[src/rtl/gf_mixcol_pipe.sv]
// AES MixColumns / InvMixColumns over NCOL columns per beat, LAT-deep valid/ready pipeline.
// Optional GF_MIXCOL_BYPASS_EN: 2-bit in_mode, codes 2'b1x pass data through unchanged.
module gf_mixcol_pipe #(
  parameter int NCOL = 1,
  parameter int LAT  = 2
) (
  input  logic                 clk,
  input  logic                 rst,
  input  logic                 in_valid,
  output logic                 in_ready,
`ifdef GF_MIXCOL_BYPASS_EN
  input  logic [1:0]           in_mode,
`else
  input  logic                 in_mode,
`endif
  input  logic [32*NCOL-1:0]   in_data,
  output logic                 out_valid,
  input  logic                 out_ready,
  output logic [32*NCOL-1:0]   out_data,
  output logic [15:0]          beat_cnt
);

`ifdef GF_MIXCOL_BYPASS_EN
  localparam int MW = 2;
`else
  localparam int MW = 1;
`endif
  localparam int W = 32 * NCOL;

  // Per-byte xtime on all four bytes of a column.
  function automatic logic [31:0] xtime4(input logic [31:0] w);
    logic [31:0] o;
    o = '0;
    for (int i = 0; i < 4; i++)
      o[8*i +: 8] = {w[8*i +: 7], 1'b0} ^ (w[8*i+7] ? 8'h1b : 8'h00);
    return o;
  endfunction

  // Row index r (0 = top byte), taken modulo 4 so callers can rotate freely.
  function automatic logic [7:0] byte_at(input logic [31:0] w, input int r);
    return w[8*(3-(r%4)) +: 8];
  endfunction

  // Combines b, 2b, 4b, 8b into the circulant row products.
  function automatic logic [31:0] mix_comb(input logic [31:0] b,
                                           input logic [31:0] x2,
                                           input logic [31:0] x4,
                                           input logic [31:0] x8,
                                           input logic [MW-1:0] mode);
    logic [31:0] o;
    logic [7:0]  acc;
    o = '0;
    for (int r = 0; r < 4; r++) begin
      if (mode[0])
        acc = (byte_at(x8, r)   ^ byte_at(x4, r)   ^ byte_at(x2, r))
            ^ (byte_at(x8, r+1) ^ byte_at(x2, r+1) ^ byte_at(b, r+1))
            ^ (byte_at(x8, r+2) ^ byte_at(x4, r+2) ^ byte_at(b, r+2))
            ^ (byte_at(x8, r+3) ^ byte_at(b, r+3));
      else
        acc = byte_at(x2, r)
            ^ (byte_at(x2, r+1) ^ byte_at(b, r+1))
            ^ byte_at(b, r+2)
            ^ byte_at(b, r+3);
      o[8*(3-r) +: 8] = acc;
    end
`ifdef GF_MIXCOL_BYPASS_EN
    if (mode[1])
      o = b;
`endif
    return o;
  endfunction

  logic [W-1:0] x2_c, x4_c, x8_c;

  for (genvar k = 0; k < NCOL; k++) begin : g_xt
    assign x2_c[32*k +: 32] = xtime4(in_data[32*k +: 32]);
    assign x4_c[32*k +: 32] = xtime4(x2_c[32*k +: 32]);
    assign x8_c[32*k +: 32] = xtime4(x4_c[32*k +: 32]);
  end

  if (LAT == 1) begin : g_lat1
    logic         v1;
    logic [W-1:0] d1;
    logic [W-1:0] res_c;

    for (genvar k = 0; k < NCOL; k++) begin : g_col
      assign res_c[32*k +: 32] = mix_comb(in_data[32*k +: 32], x2_c[32*k +: 32],
                                          x4_c[32*k +: 32], x8_c[32*k +: 32], in_mode);
    end

    assign in_ready = !v1 || out_ready;

    always_ff @(posedge clk or posedge rst) begin
      if (rst) begin
        v1 <= 1'b0;
        d1 <= '0;
      end else if (in_ready) begin
        v1 <= in_valid;
        if (in_valid)
          d1 <= res_c;
      end
    end

    assign out_valid = v1;
    assign out_data  = d1;
  end else begin : g_lat2
    logic          v1, v2;
    logic [MW-1:0] m1;
    logic [W-1:0]  b1, p2, p4, p8;
    logic [W-1:0]  d2;
    logic [W-1:0]  res_c;
    logic          adv2;

    for (genvar k = 0; k < NCOL; k++) begin : g_col
      assign res_c[32*k +: 32] = mix_comb(b1[32*k +: 32], p2[32*k +: 32],
                                          p4[32*k +: 32], p8[32*k +: 32], m1);
    end

    // A full stage 1 can only move when stage 2 drains or is empty.
    assign adv2     = !v2 || out_ready;
    assign in_ready = !v1 || adv2;

    always_ff @(posedge clk or posedge rst) begin
      if (rst) begin
        v1 <= 1'b0;
        v2 <= 1'b0;
        m1 <= '0;
        b1 <= '0;
        p2 <= '0;
        p4 <= '0;
        p8 <= '0;
        d2 <= '0;
      end else begin
        if (adv2) begin
          v2 <= v1;
          if (v1)
            d2 <= res_c;
        end
        if (in_ready) begin
          v1 <= in_valid;
          if (in_valid) begin
            m1 <= in_mode;
            b1 <= in_data;
            p2 <= x2_c;
            p4 <= x4_c;
            p8 <= x8_c;
          end
        end
      end
    end

    assign out_valid = v2;
    assign out_data  = d2;
  end

  always_ff @(posedge clk or posedge rst) begin
    if (rst)
      beat_cnt <= '0;
    else if (out_valid && out_ready)
      beat_cnt <= beat_cnt + 16'd1;
  end

endmodule

[config.mk]
export PLATFORM = asap7
export DESIGN_NAME = gf_mixcol_pipe
export DESIGN_NICKNAME = d
export VERILOG_FILES = /design/src/rtl/gf_mixcol_pipe.sv
export SDC_FILE = /design/constraint.sdc
export NUM_CORES = 1
export LEC_CHECK = 0
export ABC_AREA = 0
export CAP_MARGIN = 20
export CORE_ASPECT_RATIO = 0.9
export CORE_UTILIZATION = 40
export CORNER = WC
export CTS_CLUSTER_DIAMETER = 40
export DETAILED_ROUTE_END_ITERATION = 10
export DONT_BUFFER_PORTS = 1
export PLACE_DENSITY = 0.63
export SYNTH_ARGS = -nofsm -noshare
export SYNTH_HDL_FRONTEND = slang
export SYNTH_SLANG_ARGS = --single-unit
[constraint.sdc]
# times in ps, capacitances in fF
create_clock -name clk -period 1695 [get_ports clk]
set_input_delay 169.5 -clock clk [delete_from_list [all_inputs] [get_ports clk]]
set_output_delay 169.5 -clock clk [all_outputs]
set_load 1 [all_outputs]
[asap7_excerpts/config.mk]
# Excerpt of asap7/config.mk
# A value set with ?= is a default, which the design's own settings replace.
export DONT_USE_CELLS          = *x1p*_ASAP7* *xp*_ASAP7*
export DONT_USE_CELLS          += SDF* ICG*
export PLACE_DENSITY ?= 0.60
export MIN_ROUTING_LAYER       ?= M2
export MIN_CLK_ROUTING_LAYER   ?= M4
export MAX_ROUTING_LAYER       ?= M7
[asap7_excerpts/tech.lef]
# Excerpt of asap7/lef/asap7_tech_1x_201209.lef
LAYER M2
  TYPE ROUTING ;
  DIRECTION HORIZONTAL ;
  WIDTH 0.018 ;
  PITCH 0.045 0.036 ;
END M2
LAYER M3
  TYPE ROUTING ;
  DIRECTION VERTICAL ;
  PITCH 0.036 ;
  WIDTH 0.018 ;
END M3
LAYER M4
  TYPE ROUTING ;
  DIRECTION HORIZONTAL ;
  PITCH 0.048 ;
  WIDTH 0.024 ;
END M4
LAYER M5
  TYPE ROUTING ;
  DIRECTION VERTICAL ;
  PITCH 0.048 ;
  WIDTH 0.024 ;
END M5
LAYER M6
  TYPE ROUTING ;
  DIRECTION HORIZONTAL ;
  PITCH 0.064 ;
  WIDTH 0.032 ;
END M6
LAYER M7
  TYPE ROUTING ;
  DIRECTION VERTICAL ;
  PITCH 0.064 ;
  WIDTH 0.032 ;
  TYPE ROUTING ;
  DIRECTION VERTICAL ;
END M7
# Excerpt of asap7/lef/asap7sc7p5t_28_R_1x_220121a.lef
SITE asap7sc7p5t
  CLASS CORE ;
  SIZE 0.054 BY 0.270 ;
END asap7sc7p5t
[asap7_excerpts/setRC.tcl]
# Excerpt of asap7/setRC.tcl
# Resistance in kohm and capacitance in fF, per um of wire. Final timing uses extracted values instead.
set_layer_rc -layer M2 -resistance 4.62311E-02 -capacitance 1.84542E-01
set_layer_rc -layer M3 -resistance 3.63251E-02 -capacitance 1.53955E-01
set_layer_rc -layer M4 -resistance 2.03083E-02 -capacitance 1.89434E-01
set_layer_rc -layer M5 -resistance 1.93005E-02 -capacitance 1.71593E-01
set_layer_rc -layer M6 -resistance 1.18619E-02 -capacitance 1.76146E-01
set_layer_rc -layer M7 -resistance 1.25311E-02 -capacitance 1.47030E-01
set_wire_rc -signal -resistance 3.23151E-02 -capacitance 1.73323E-01
set_wire_rc -clock -resistance 5.13971E-02 -capacitance 1.44549E-01
[asap7_excerpts/cells.lib]
/* Parts of the Liberty data used for synthesis and timing (excerpt, values as in the source). It
   holds, for a selection of cell families, the type with the most instances after synthesis (run
   1). It also covers part of the worst setup path after layout (run 1). Some of that path's arcs
   have their delay table, with only the index points near the path's slews and loads. Of an arc's
   conditions, only those that set its delay on the path are kept. All files have the units and
   conditions of the first. Everything else is left out. */
/* asap7/lib/NLDM/asap7sc7p5t_AO_RVT_SS_nldm_211120.lib.gz */
library (asap7sc7p5t_AO_RVT_SS_nldm_211120) {
  delay_model : table_lookup;
  capacitive_load_unit (1,ff);
  leakage_power_unit : "1pW";
  time_unit : "1ps";
  voltage_unit : "1V";
  input_threshold_pct_fall : 50;
  input_threshold_pct_rise : 50;
  nom_temperature : 100;
  nom_voltage : 0.63;
  output_threshold_pct_fall : 50;
  output_threshold_pct_rise : 50;
  slew_lower_threshold_pct_fall : 10;
  slew_lower_threshold_pct_rise : 10;
  slew_upper_threshold_pct_fall : 90;
  slew_upper_threshold_pct_rise : 90;
  operating_conditions (PVT_0P63V_100C) {
    process : 1;
    temperature : 100;
    voltage : 0.63;
  }
  lu_table_template (delay_template_7x7_x1) {
    variable_1 : input_net_transition;
    variable_2 : total_output_net_capacitance;
  }
  cell (AO21x1_ASAP7_75t_R) {
    area : 0.08748;
    pin (Y) {
      direction : output;
      function : "(A1 * A2) + (B)";
      max_capacitance : 46.08;
      timing () {
        related_pin : "B";
        timing_sense : positive_unate;
        timing_type : combinational;
        when : "(!A1 * A2)";
        cell_fall (delay_template_7x7_x1) {
          index_1 ("10, 20, 40");
          index_2 ("0.72, 1.44");
          values ( \
            "32.5565, 37.1781", \
            "34.9007, 39.5338", \
            "39.6074, 44.2429" \
          );
        }
      }
    }
    pin (A1) {
      direction : input;
      capacitance : 0.514506;
    }
    pin (A2) {
      direction : input;
      capacitance : 0.528252;
    }
    pin (B) {
      direction : input;
      capacitance : 0.529141;
    }
  }
}
/* asap7/lib/NLDM/asap7sc7p5t_INVBUF_RVT_SS_nldm_220122.lib.gz */
library (asap7sc7p5t_INVBUF_RVT_SS_nldm_211120) {
  lu_table_template (delay_template_7x7_x1) {
    variable_1 : input_net_transition;
    variable_2 : total_output_net_capacitance;
  }
  cell (BUFx2_ASAP7_75t_R) {
    area : 0.0729;
    pin (Y) {
      direction : output;
      function : "A";
      max_capacitance : 92.16;
      timing () {
        related_pin : "A";
        timing_sense : positive_unate;
        timing_type : combinational;
        cell_fall (delay_template_7x7_x1) {
          index_1 ("80, 160");
          index_2 ("5.76, 11.52, 23.04");
          values ( \
            "64.2226, 78.8034, 106.827", \
            "79.6918, 94.6481, 122.853" \
          );
        }
      }
    }
    pin (A) {
      direction : input;
      capacitance : 0.5065;
    }
  }
  cell (INVx1_ASAP7_75t_R) {
    area : 0.04374;
    pin (Y) {
      direction : output;
      function : "!A";
      max_capacitance : 46.08;
      timing () {
        related_pin : "A";
        timing_sense : negative_unate;
        timing_type : combinational;
        cell_fall (delay_template_7x7_x1) {
          index_1 ("80, 160, 320");
          index_2 ("2.88, 5.76");
          values ( \
            "44.0278, 61.344", \
            "60.0924, 84.6722", \
            "82.2933, 116.631" \
          );
        }
      }
    }
    pin (A) {
      direction : input;
      capacitance : 0.578766;
    }
  }
}
/* asap7/lib/NLDM/asap7sc7p5t_OA_RVT_SS_nldm_211120.lib.gz */
library (asap7sc7p5t_OA_RVT_SS_nldm_211120) {
  lu_table_template (delay_template_7x7_x1) {
    variable_1 : input_net_transition;
    variable_2 : total_output_net_capacitance;
  }
  cell (OA211x2_ASAP7_75t_R) {
    area : 0.11664;
    pin (Y) {
      direction : output;
      function : "(A1 * B * C) + (A2 * B * C)";
      max_capacitance : 92.16;
      timing () {
        related_pin : "C";
        timing_sense : positive_unate;
        timing_type : combinational;
        when : "(A1 * A2 * B)";
        cell_fall (delay_template_7x7_x1) {
          index_1 ("80, 160, 320");
          index_2 ("1.44, 2.88");
          values ( \
            "82.7357, 88.9136", \
            "109.168, 115.834", \
            "146.833, 154.321" \
          );
        }
      }
    }
    pin (A1) {
      direction : input;
      capacitance : 0.452518;
    }
    pin (A2) {
      direction : input;
      capacitance : 0.481403;
    }
    pin (B) {
      direction : input;
      capacitance : 0.364942;
    }
    pin (C) {
      direction : input;
      capacitance : 0.375156;
    }
  }
  cell (OA21x2_ASAP7_75t_R) {
    area : 0.10206;
    leakage_power () {
      value : 2495.68;
    }
    pin (Y) {
      direction : output;
      function : "(A1 * B) + (A2 * B)";
      max_capacitance : 92.16;
    }
    pin (A1) {
      direction : input;
      capacitance : 0.513005;
    }
    pin (A2) {
      direction : input;
      capacitance : 0.542924;
    }
    pin (B) {
      direction : input;
      capacitance : 0.531608;
    }
  }
}
/* asap7/lib/NLDM/asap7sc7p5t_SEQ_RVT_SS_nldm_220123.lib */
library (asap7sc7p5t_SEQ_RVT_SS_nldm_220123) {
  cell (DFFASRHQNx1_ASAP7_75t_R) {
    area : 0.37908;
    leakage_power () {
      value : 4004.39;
    }
    pin (QN) {
      direction : output;
      function : "IQN";
      max_capacitance : 46.08;
    }
    pin (CLK) {
      direction : input;
      capacitance : 0.433982;
    }
    pin (D) {
      direction : input;
      capacitance : 0.527811;
    }
    pin (RESETN) {
      direction : input;
      capacitance : 0.704025;
    }
    pin (SETN) {
      direction : input;
      capacitance : 1.02641;
    }
    ff (IQN,IQNN) {
      clear : "!SETN";
      clocked_on : "CLK";
      next_state : "!D";
      preset : "!RESETN";
    }
  }
}
/* asap7/lib/NLDM/asap7sc7p5t_SIMPLE_RVT_SS_nldm_211120.lib.gz */
library (asap7sc7p5t_SIMPLE_RVT_SS_nldm_211120) {
  cell (XNOR2x2_ASAP7_75t_R) {
    area : 0.16038;
    leakage_power () {
      value : 3279.96;
    }
    pin (Y) {
      direction : output;
      function : "(A * B) + (!A * !B)";
      max_capacitance : 92.16;
    }
    pin (A) {
      direction : input;
      capacitance : 0.902191;
    }
    pin (B) {
      direction : input;
      capacitance : 0.858791;
    }
  }
}
---- The excerpt's cells in the synthesized netlist (run 1) ----
cells by type
  cell type                      number  total area (µm²)
  XNOR2x2                        184     29.510
  DFFASRHQNx1                    119     45.111
  OA21x2                         64      6.532
  INVx1                          53      2.318
  AO21x1                         37      3.237
  BUFx2                          25      1.822
  OA211x2                        3       0.350
  types not in the excerpt (19)  213     23.999
  all cells                      698     112.878

---- Worst setup path after layout (run 1), arc by arc ----
Loads are pin plus wire capacitance. Wire resistance can move a delay away from a plain table lookup.
launch
  path kind ............................... register to register
  launch clock arrival .................... 124.1 ps
arc by arc
  cell type    timing arc  transitions   wire delay to the input (ps)  input transition (ps)  fanout  load capacitance (fF)  cell delay (ps)  arrival at the output (ps)
  DFFASRHQNx1  CLK to QN   rise to fall  0.0                           21.2                   6       4.36                   120.3            244.4
  NOR2x1       A to Y      fall to rise  0.2                           77.0                   2       1.07                   29.9             274.6
  OR2x2        B to Y      rise to rise  0.1                           32.5                   34      26.59                  111.2            385.9
  INVx1        A to Y      rise to fall  5.8                           210.8                  6       3.91                   76.9             468.6
  BUFx2        A to Y      fall to fall  0.2                           90.5                   20      14.07                  83.9             552.8
  OA211x2      C to Y      fall to fall  3.2                           85.5                   1       0.58                   80.8             636.7
  AO21x1       B to Y      fall to fall  0.0                           21.8                   1       0.59                   34.5             671.2
end of the path
  arrival ................................. 671.3 ps
  data required time ...................... 1805.5 ps
  slack ................................... 1134.2 ps

==> out/summary.txt, run 1 <==
Achievable frequency = 1783 MHz
WL M3 = 846 um
Total vias in the final route = 6,119
Depth of the most critical reg-to-reg path = 6
Delay contributed by the slowest stage of the critical path = 120 ps
Buffers from clock root to sink, at most = 2
Leading register cell type out of synthesis = DFFASRHQNx1
Routed wirelength normalized by instance count = 2.138 um
Final Net Count = 851
Core Util, Final = 0.4533
Setup skew after layout = 9.246 ps
Crit path launch = out_valid
Signal arrival time at the worst endpoint = 671 ps
Power density normalized to cell area = 2913 nW/um^2
Kind of end point of the critical path = flop
X dimension of the die = 19.71 um
Antenna-violating nets left = 0
P_sw = 0.1112 mW
Clock sink count = 119
TritonCTS buffer count = 17
Data required time of the worst path = 1805 ps
Maximum number of pins on one net before global-route repair = 85
Die Y-Extent = 17.94 um
Fraction of power spent switching nets = 0.3045
Core area = 276.5 um^2
Total count of max-transition violations in the final report = 0
Resize count post-CTS = 0
Cell variety after synth = 26
Share of synthesized flip-flops with an asynchronous set or reset = 1.000
Quantity of hold-fixing buffers added after cts = 0
PortBufs = 0
Static Leak = 1101 nW
Total Routing Usage GR = 0.07094
DR vias/cell = 6.489
Clk Tree Root Cell = BUFx4
Top Ports = 87
Standard-cell rows = 58
Standard cell with the maximum stage delay on the critical path = DFFASRHQNx1
Global route overflow = 0
Status = complete, no violations
Area of the multi-input gates = 63.53 um^2
Clock insertion delay at the later pin of the skew report = 125 ps
Max-Slew Margin vs Limit = 0.2612
DRC violation total after the first TritonRoute iteration = 66
Proportion of power drawn by flip-flops and latches = 0.274
Clock slew at the register clock pins of the worst setup and hold paths = 21 ps
Kind of path behind the tightest hold check = input port to flop
Count of warnings emitted by yosys = 1
Overall routed net length = 2016 um
Unrepaired setup endpoints after global routing = no
Clock tree from TritonCTS = done
Seq/Total Area, Yosys = 0.3996
Cell count after synthesis = 698
Average footprint of a synthesized cell = 0.1617 um^2
Final hold violations = 0
Routed length on M2 = 884 um
Effective utilization at floorplan = 0.4082
Max-Cap Viols = 0
Antenna diode count = 0
Hold path cells = 1
Footprint of the flip-flops and latches = 45.11 um^2
Seq cells post-synth = 119
Setup Crit Path Kind = flop to flop
Sum of negative setup slack = 0 ps
Cell chain of the critical path = NOR2x1 > OR2x2 > INVx1 > BUFx2 > OA211x2 > AO21x1
Internal power component = 0.2529 mW
Combinational share of power = 0.525
RR Startpoint = out_valid
Final critical path time including I/O delays and setup = 560.8 ps
Power share of the clock group = 0.201
Total setup buffers inserted after CTS = 0
VDD IR-drop max = 726.0 uV
Worst Setup Start Kind = flop
Fill cell instance count of the final layout = 1,336
Maximum net fanout on the critical path = 34
Hold path startpoint = out_ready
Number of global-route vias before repair = 5,414
Area of the mapped netlist = 112.9 um^2
Share of post-route cells with drive strength above 1 = 0.4728
M4 routed wirelength = 209 um
Measured slew at the worst slew-check pin = 236.4 ps
Final cycle utilization of the critical path = 0.3309
Dpl hpwl = 1569 um
Final Wtd Congestion = 0.5584
Area growth from synthesis to final layout = 11.04%
Final setup fails = 0
Number of remaining DRC errors = 0
Die Footprint = 353.5 um^2
Router iterations before antenna repair = 3
Global-route wire length before repair = 3086 um
H-Tree Depth = 4
==> cells in the mapped netlist (5+ instances only) <==
cell type    instances  area (um^2)
AOI22x1              7        1.021
NAND2x1             62        5.424
NOR2x1              18        1.575
AND2x2              35        3.062
OR3x1                6       0.5249
DFFASRHQNx1        119        45.11
OA21x2              64        6.532
AOI21x1              5       0.5832
INVx1               53        2.318
XOR2x2              59        9.462
BUFx2               25        1.823
AO21x1              37        3.237
XNOR2x2            184        29.51
==> placed cells by master, fill, tap and decap left out, drive strengths merged, types with 4 or more instances in the layout <==
| master | Yosys | routed |
|---|---|---|
| AOI21 | 5 | 5 |
| XNOR2 | 185 | 185 |
| NOR2 | 18 | 18 |
| AND2 | 35 | 35 |
| OA21 | 64 | 64 |
| DFFASRHQN | 119 | 119 |
| XOR2 | 59 | 59 |
| NAND2 | 62 | 62 |
| OR2 | 4 | 4 |
| INV | 54 | 62 |
| OAI21 | 4 | 4 |
| OR3 | 6 | 6 |
| AO21 | 37 | 37 |
| BUF | 25 | 28 |
| TIEHI | 1 | 119 |
| AOI22 | 7 | 7 |
==> power groups by stage <==
stage,Clock [mW],Combinational (mW),Sequential [mW]
2_1_floorplan,0,0.178,0.0987
3_3_place_gp,0,0.193,0.101
3_5_place_dp,0,0.194,0.101
4_1_cts,0.0743,0.194,0.100
5_1_grt,0.0770,0.201,0.102
6_report,0.0734,0.192,0.100
==> through the flow <==
stage / hold slack [ps] / instance area, um^2 / total power [mW] / instances / setup slack [ps]
after global placement: 86.07 / 120.1 / 0.2940 / 911 / 1104
final: 33.43 / 125.3 / 0.3652 / 943 / 1134
after floorplan: 83.15 / 118.0 / 0.2768 / 816 / 962.3
after global routing: 23.86 / 125.3 / 0.3794 / 943 / 1104
after detailed placement: 88.79 / 120.1 / 0.2951 / 911 / 1096
after CTS: 30.73 / 125.3 / 0.3684 / 943 / 1130
==> per-layer routing <==
layer,share of wire,track usage
M5,0.037,0.02232
M7,0,0
M2,0.44,0.1786
M6,0,0
M3,0.42,0.1187
M4,0.10,0.03437
==> state kept, by name, indices dropped and copies added (netlist names) <==
| register | cells |
|---|---|
| beat_cnt | 16 |
| g_lat2.b1 | 31 |
| g_lat2.m1 | 1 |
| g_lat2.p2 | 13 |
| g_lat2.p4 | 12 |
| g_lat2.p8 | 12 |
| g_lat2.v1 | 1 |
| out_data | 32 |
| out_valid | 1 |
==> worst paths after layout <==
path                                 end  slack [ps]
min reg2reg                 beat_cnt[15]          87
min                            out_valid          33
min in group asynchronous   beat_cnt[15]          54
max                         out_data[31]        1134
max reg2reg                 out_data[31]        1134
max in group asynchronous  g_lat2.p2[27]        1428
==> critical path, delay by kind of cell (launching register included) <==
kind | cells | cell delay, ps
AOI/OAI and AO/OA | 2 | 115
buffers and inverters | 2 | 161
DFF | 1 | 120
and+or+nand+nor | 2 | 141
==> final cells by class <==
class	count	area share
clock inverters	8	0.005700
multi-input cells	499	0.5068
repair buffers	4	0.003257
tie cells	119	0.04153
inverters	54	0.01931
well taps	116	0.02699
clock buffers	24	0.03652
flip-flops and latches	119	0.3599
==> logic make-up after synthesis <==
group	after synthesis	share of synthesized area
AO/OA/AOI/OAI	121	0.1100
XOR/XNOR	244	0.3468
buffers and inverters	79	0.03720
flip-flops	119	0.3996
other	1	0.0003875
AND/OR/NAND/NOR	134	0.1059
Power figures use the tool's default switching activity.
==> run 2, diff against run 1 <==
clock period = 570 ps   (was 1695 ps; I/O delays follow)
==> run 2 against run 1 <==
  * Clock power rose to 2.9 times the previous value
  * Count of clock-buffer cells in the layout up 1
  * Flip-flop and latch count is the same
  * Via count rose by 8.9%
  * Power increased to 3.0 times the previous value
  * Sequential power increased to 3.0 times the previous value
  * Fmax grew 12%
  * Setup slack lost 1100 ps
  * Non-clock buffer count is 104 higher
  * Combinational power grew to 3.1 times the previous value
  * Global-route usage up 0.45 points
  * Highest routed layer unchanged
==> out/summary.txt, run 2 (synthesis results as in run 1) <==
Clock sink count = 119 (unchanged)
Die Footprint = 353.5 um^2 (unchanged)
Worst Setup Start Kind = flop (unchanged)
Number of global-route vias before repair = 6,124 (was 5,414)
Final critical path time including I/O delays and setup = 499.5 ps (was 560.8 ps)
Internal power component = 0.7607 mW (was 0.2529 mW)
Data required time of the worst path = 659 ps (was 1805 ps)
Power share of the clock group = 0.195 (was 0.201)
Global-route wire length before repair = 3320 um (was 3086 um)
Static Leak = 1198 nW (was 1101 nW)
Maximum net fanout on the critical path = 54 (was 34)
Clock tree from TritonCTS = done (unchanged)
Post-route setup slack = 70.46 ps (was 1134 ps)
Core area = 276.5 um^2 (unchanged)
Overall routed net length = 2116 um (was 2016 um)
Router iterations before antenna repair = 4 (was 3)
Area growth from synthesis to final layout = 17.72% (was 11.04%)
Buffers from clock root to sink, at most = 2 (unchanged)
Routed wirelength normalized by instance count = 2.023 um (was 2.138 um)
VDD IR-drop max = 2630 uV (was 726.0 uV)
Total Routing Usage GR = 0.07548 (was 0.07094)
Kind of path behind the tightest hold check = input port to flop (unchanged)
Final setup fails = 0 (unchanged)
Status = complete, no violations (unchanged)
Final Net Count = 955 (was 851)
Sum of negative setup slack = 0 ps (unchanged)
Setup skew after layout = 7.737 ps (was 9.246 ps)
Top Ports = 87 (unchanged)
Dpl hpwl = 1572 um (was 1569 um)
Effective utilization at floorplan = 0.4082 (unchanged)
Maximum number of pins on one net before global-route repair = 72 (was 85)
Number of remaining DRC errors = 0 (unchanged)
Combinational share of power = 0.536 (was 0.525)
Global route overflow = 0 (unchanged)
Setup Crit Path Kind = flop to flop (unchanged)
Kind of end point of the critical path = flop (unchanged)
Final Wtd Congestion = 0.5477 (was 0.5584)
TritonCTS buffer count = 17 (unchanged)
Fraction of power spent switching nets = 0.3050 (was 0.3045)
X dimension of the die = 19.71 um (unchanged)
P_sw = 0.3344 mW (was 0.1112 mW)
Final hold violations = 0 (unchanged)
Total count of max-transition violations in the final report = 0 (unchanged)
Fill cell instance count of the final layout = 1,391 (was 1,336)
Die Y-Extent = 17.94 um (unchanged)
Final cycle utilization of the critical path = 0.8764 (was 0.3309)
Antenna-violating nets left = 0 (unchanged)
Max-Cap Viols = 0 (unchanged)
Total vias in the final route = 6,665 (was 6,119)
Power density normalized to cell area = 8250 nW/um^2 (was 2913 nW/um^2)
Standard-cell rows = 58 (unchanged)
Clock slew at the register clock pins of the worst setup and hold paths = 22 ps (was 21 ps)
Top library cells by usage in the layout, fill and taps aside = XNOR2x2, DFFASRHQNx1, TIEHIx1 (unchanged)
Signal arrival time at the worst endpoint = 588 ps (was 671 ps)
Final Total Pwr = 1.096 mW (was 0.3652 mW)
DRC violation total after the first TritonRoute iteration = 109 (was 66)
Most common cell after layout, fill and taps aside = XNOR2x2 (unchanged)
Setup WS pre-CTS = 91.53 ps (was 1096 ps)
Worst Hold Margin = 7.739 ps (was 33.43 ps)
Unrepaired setup endpoints after global routing = no (unchanged)
Antenna diode count = 0 (unchanged)
Flip-flop count of the largest register after layout = 32 (unchanged)
Achievable frequency = 2002 MHz (was 1783 MHz)
Quantity of hold-fixing buffers added after cts = 97 (was 0)
Clock insertion delay at the later pin of the skew report = 124 ps (was 125 ps)
Clk Tree Root Cell = BUFx4 (unchanged)
PortBufs = 0 (unchanged)
H-Tree Depth = 4 (unchanged)
Share of post-route cells with drive strength above 1 = 0.5312 (was 0.4728)
Max-Slew Margin vs Limit = 0.3836 (was 0.2612)
Total setup buffers inserted after CTS = 0 (unchanged)
DR vias/cell = 6.372 (was 6.489)
Proportion of power drawn by flip-flops and latches = 0.270 (was 0.274)
Measured slew at the worst slew-check pin = 197.2 ps (was 236.4 ps)
[run 2: cell count changes in the layout (fill, tap and decap cells not counted)]
cell    change
BUFx10      -1
BUFx2     +102
BUFx3       +1
BUFx5       +1
BUFx8       +2
INVx3       +2
INVx4       -1
INVx5       -3
[run 2: worst max-delay path: stages, from the launching register on]
cell and delay, ps:
DFFASRHQNx1 94, BUFx2 48, OR3x1 76, NAND2x1 43, BUFx5 93, OA21x2 62
BUFx2 27
[run 2: per-stage QoR]
step | util | instance area [um^2] | cells
after floorplan | - | 118.1 | 816
after global placement | 0.4357 | 120.5 | 916
after detailed placement | 0.4357 | 120.5 | 916
after CTS | 0.4800 | 132.7 | 1044
after global routing | 0.4805 | 132.9 | 1046
final | 0.4805 | 132.9 | 1046
[run 2: routing by layer]
| metal | GRT usage | up-vias | routed length [um] |
|---|---|---|---|
| M3 | 0.1360 | 315 | 952 |
| M5 | 0.02024 | 0 | 60 |
| M1 | - | 2498 | - |
| M7 | 0 | - | 0 |
| M2 | 0.1929 | 3790 | 922 |
| M4 | 0.02439 | 62 | 181 |
| M6 | 0 | 0 | 0 |
[run 2: power groups by stage]
stage	clock network (mW)	registers (mW)	logic, mW
6_report	0.213	0.296	0.587
3_5_place_dp	0	0.299	0.574
5_1_grt	0.222	0.300	0.614
4_1_cts	0.215	0.296	0.592
2_1_floorplan	0	0.292	0.528
3_3_place_gp	0	0.299	0.570
[run 2: area by class of cell]
cell class	count	area [um^2]	share of cell area
sequential	119	45.11	0.3395
clock buffer	25	4.622	0.03478
tap	116	3.383	0.02546
tie	119	5.205	0.03917
clock inverter	6	0.4520	0.003401
timing repair buffer	108	8.150	0.06133
inverter	54	2.435	0.01832
multi-input combinational	499	63.53	0.4781
[run 2: path summary, 6_finish.rpt]
check	from	end	slack (ps)	depth (start not counted)
worst max-delay path	out_valid	g_lat2.b1[19]	70	6
worst min-delay path	in_data[5]	g_lat2.b1[5]	8	3
worst max register to register	out_valid	g_lat2.b1[19]	70	6
worst min register to register	beat_cnt[15]	beat_cnt[15]	85	1
max in group asynchronous	rst	out_data[19]	479	4
min in group asynchronous	rst	g_lat2.p8[19]	13	4
==> run 3, diff against run 2 <==
CORE_UTILIZATION = 30   (was 40)
PLACE_DENSITY = 0.52   (was 0.63)
==> run 3 against run 2 <==
  * First-iteration DRC count decreased by 38%
  * Combinational power about the same
  * Setup slack got worse by 4.1 ps
  * Hold slack better by 0.38 ps
  * Die area rose by 30%
  * Fmax shrank 0.82%
  * Critical endpoint is now g_lat2.b1[28]
==> out/summary.txt, run 3 (synthesis results as in run 1) <==
Status = complete, no violations (unchanged)
Final hold violations = 0 (unchanged)
Buffers from clock root to sink, at most = 2 (unchanged)
Antenna-violating nets left = 0 (unchanged)
Number of remaining DRC errors = 0 (unchanged)
Max-Cap Viols = 0 (unchanged)
Maximum number of pins on one net before global-route repair = 71 (was 72)
Total vias in the final route = 6,583 (was 6,665)
Hold path cells = 3 (unchanged)
Data required time of the worst path = 661 ps (was 659 ps)
VDD IR-drop max = 2266 uV (was 2630 uV)
Reg2reg setup slack = 66 ps (was 70 ps)
Share of post-route cells with drive strength above 1 = 0.5337 (was 0.5312)
Die Y-Extent = 20.40 um (was 17.94 um)
Flip-flop count of the largest register after layout = 32 (unchanged)
PortBufs = 0 (unchanged)
Hold path startpoint = in_data[29] (was in_data[5])
Final setup fails = 0 (unchanged)
Post-route setup slack = 66.33 ps (was 70.46 ps)
Sum of negative setup slack = 0 ps (unchanged)
Effective utilization at floorplan = 0.3057 (was 0.4082)
Die Footprint = 457.9 um^2 (was 353.5 um^2)
Unrepaired setup endpoints after global routing = no (unchanged)
Signal arrival time at the worst endpoint = 594 ps (was 588 ps)
Final Wtd Congestion = 0.5419 (was 0.5477)
Total count of max-transition violations in the final report = 0 (unchanged)
Router iterations before antenna repair = 3 (was 4)
Final cycle utilization of the critical path = 0.8836 (was 0.8764)
WHS Endpoint = g_lat2.b1[29] (was g_lat2.b1[5])
Clock sink count = 119 (unchanged)
Setup Crit Path Kind = flop to flop (unchanged)
Clk Tree Root Cell = BUFx4 (unchanged)
Depth of the most critical reg-to-reg path = 6 (unchanged)
Kind of path behind the tightest hold check = input port to flop (unchanged)
Dpl hpwl = 1715 um (was 1572 um)
Placed cell count = 935 (was 916)
Final Total Pwr = 1.100 mW (was 1.096 mW)
Total Routing Usage GR = 0.06239 (was 0.07548)
Area growth from synthesis to final layout = 18.54% (was 17.72%)
Global-route wire length before repair = 3480 um (was 3320 um)
Antenna diode count = 0 (unchanged)
Clock slew at the register clock pins of the worst setup and hold paths = 21 ps (was 22 ps)
Achievable frequency = 1985 MHz (was 2002 MHz)
Global route overflow = 0 (unchanged)
Routed wirelength normalized by instance count = 2.131 um (was 2.023 um)
Static Leak = 1204 nW (was 1198 nW)
Clock insertion delay at the later pin of the skew report = 125 ps (was 124 ps)
Core Util, Final = 0.3624 (was 0.4805)
Power density normalized to cell area = 8218 nW/um^2 (was 8250 nW/um^2)
Most common cell after layout, fill and taps aside = XNOR2x2 (unchanged)
H-Tree Depth = 4 (unchanged)
Top Ports = 87 (unchanged)
Worst Setup Start Kind = flop (unchanged)
DR vias/cell = 6.158 (was 6.372)
Kind of end point of the critical path = flop (unchanged)
Measured slew at the worst slew-check pin = 190.6 ps (was 197.2 ps)
RR Startpoint = out_valid (unchanged)
Overall routed net length = 2278 um (was 2116 um)
Maximum net fanout on the critical path = 70 (was 54)
Core area = 369.3 um^2 (was 276.5 um^2)
Clock tree from TritonCTS = done (unchanged)
Number of global-route vias before repair = 6,054 (was 6,124)
Reg-to-reg critical path endpoint = g_lat2.b1[28] (was g_lat2.b1[19])
Final Net Count = 959 (was 955)
Number of non-filler instances in the completed layout = 1,069 (was 1,046)
Max-Slew Margin vs Limit = 0.4045 (was 0.3836)
Standard-cell rows = 67 (was 58)
X dimension of the die = 22.45 um (was 19.71 um)
Setup skew after layout = 8.683 ps (was 7.737 ps)
Setup WS pre-CTS = 90.78 ps (was 91.53 ps)
Top library cells by usage in the layout, fill and taps aside = XNOR2x2, DFFASRHQNx1, TIEHIx1 (unchanged)
Final critical path time including I/O delays and setup = 503.7 ps (was 499.5 ps)
DRC violation total after the first TritonRoute iteration = 68 (was 109)
TritonCTS buffer count = 17 (unchanged)
-- run 3: cell count changes in the layout (fill, tap and decap cells not counted) --
cell    change
INVx3       -1
BUFx8       -1
BUFx3       +2
BUFx10      +1
INVx4       -1
BUFx2       +5
BUFx5       -1
INVx5       +1
-- run 3: worst max-delay path: stages (launching register included) --
cell	delay (ps)
DFFASRHQNx1	92
BUFx2	48
OR3x1	80
NAND2x1	43
BUFx6f	86
OA21x2	64
BUFx2	27
-- run 3: layer usage --
layer	track usage	vias to the layer above	wire, um	share of wire
M1	-	2507	-	-
M2	0.1577	3790	1052	0.46
M3	0.1097	222	1000	0.44
M4	0.02206	64	150	0.066
M5	0.01819	0	75	0.033
M6	0	0	0	0
M7	0	-	0	0
-- run 3: power breakdown --
part | switching [mW] | total (mW) | internal (mW) | leakage [nW]
logic | 0.212 | 0.589 | 0.377 | 800
clock network | 0.0798 | 0.216 | 0.136 | 102
registers | 0.0423 | 0.295 | 0.252 | 302
-- run 3: timing repair --
action / CTS / global route
setup buffers: 0 / 0
hold buffers: 99 / 3
setup endpoints to repair: 0 / 0
endpoints found under the hold margin: 143 / 3
-- run 3: final cells by class --
type                    instances  area (um^2)
flip-flops and latches        119        45.11
multi-input cells             499        63.53
clock inverters                 5       0.3937
inverters                      54        2.435
repair buffers                112        8.427
well taps                     134        3.907
clock buffers                  27        4.797
fillers                      1814        235.5
tie cells                     119        5.205
-- run 3: metrics by stage --
step,area [um^2],hold WS [ps]
after floorplan,118.1,49.52
after global placement,121.1,51.24
after detailed placement,121.1,51.11
after CTS,133.6,0.06598
after global routing,133.8,0.2166
final,133.8,8.120
-- run 3: worst max path at each step --
stage	start	end	slack (ps)
2_1_floorplan	out_valid	beat_cnt[15]	88
3_3_place_gp	beat_cnt[1]	beat_cnt[15]	92
3_5_place_dp	beat_cnt[1]	beat_cnt[15]	91
4_1_cts	out_valid	g_lat2.b1[19]	73
5_1_grt	out_valid	g_lat2.b1[19]	49
6_report	out_valid	g_lat2.b1[28]	66
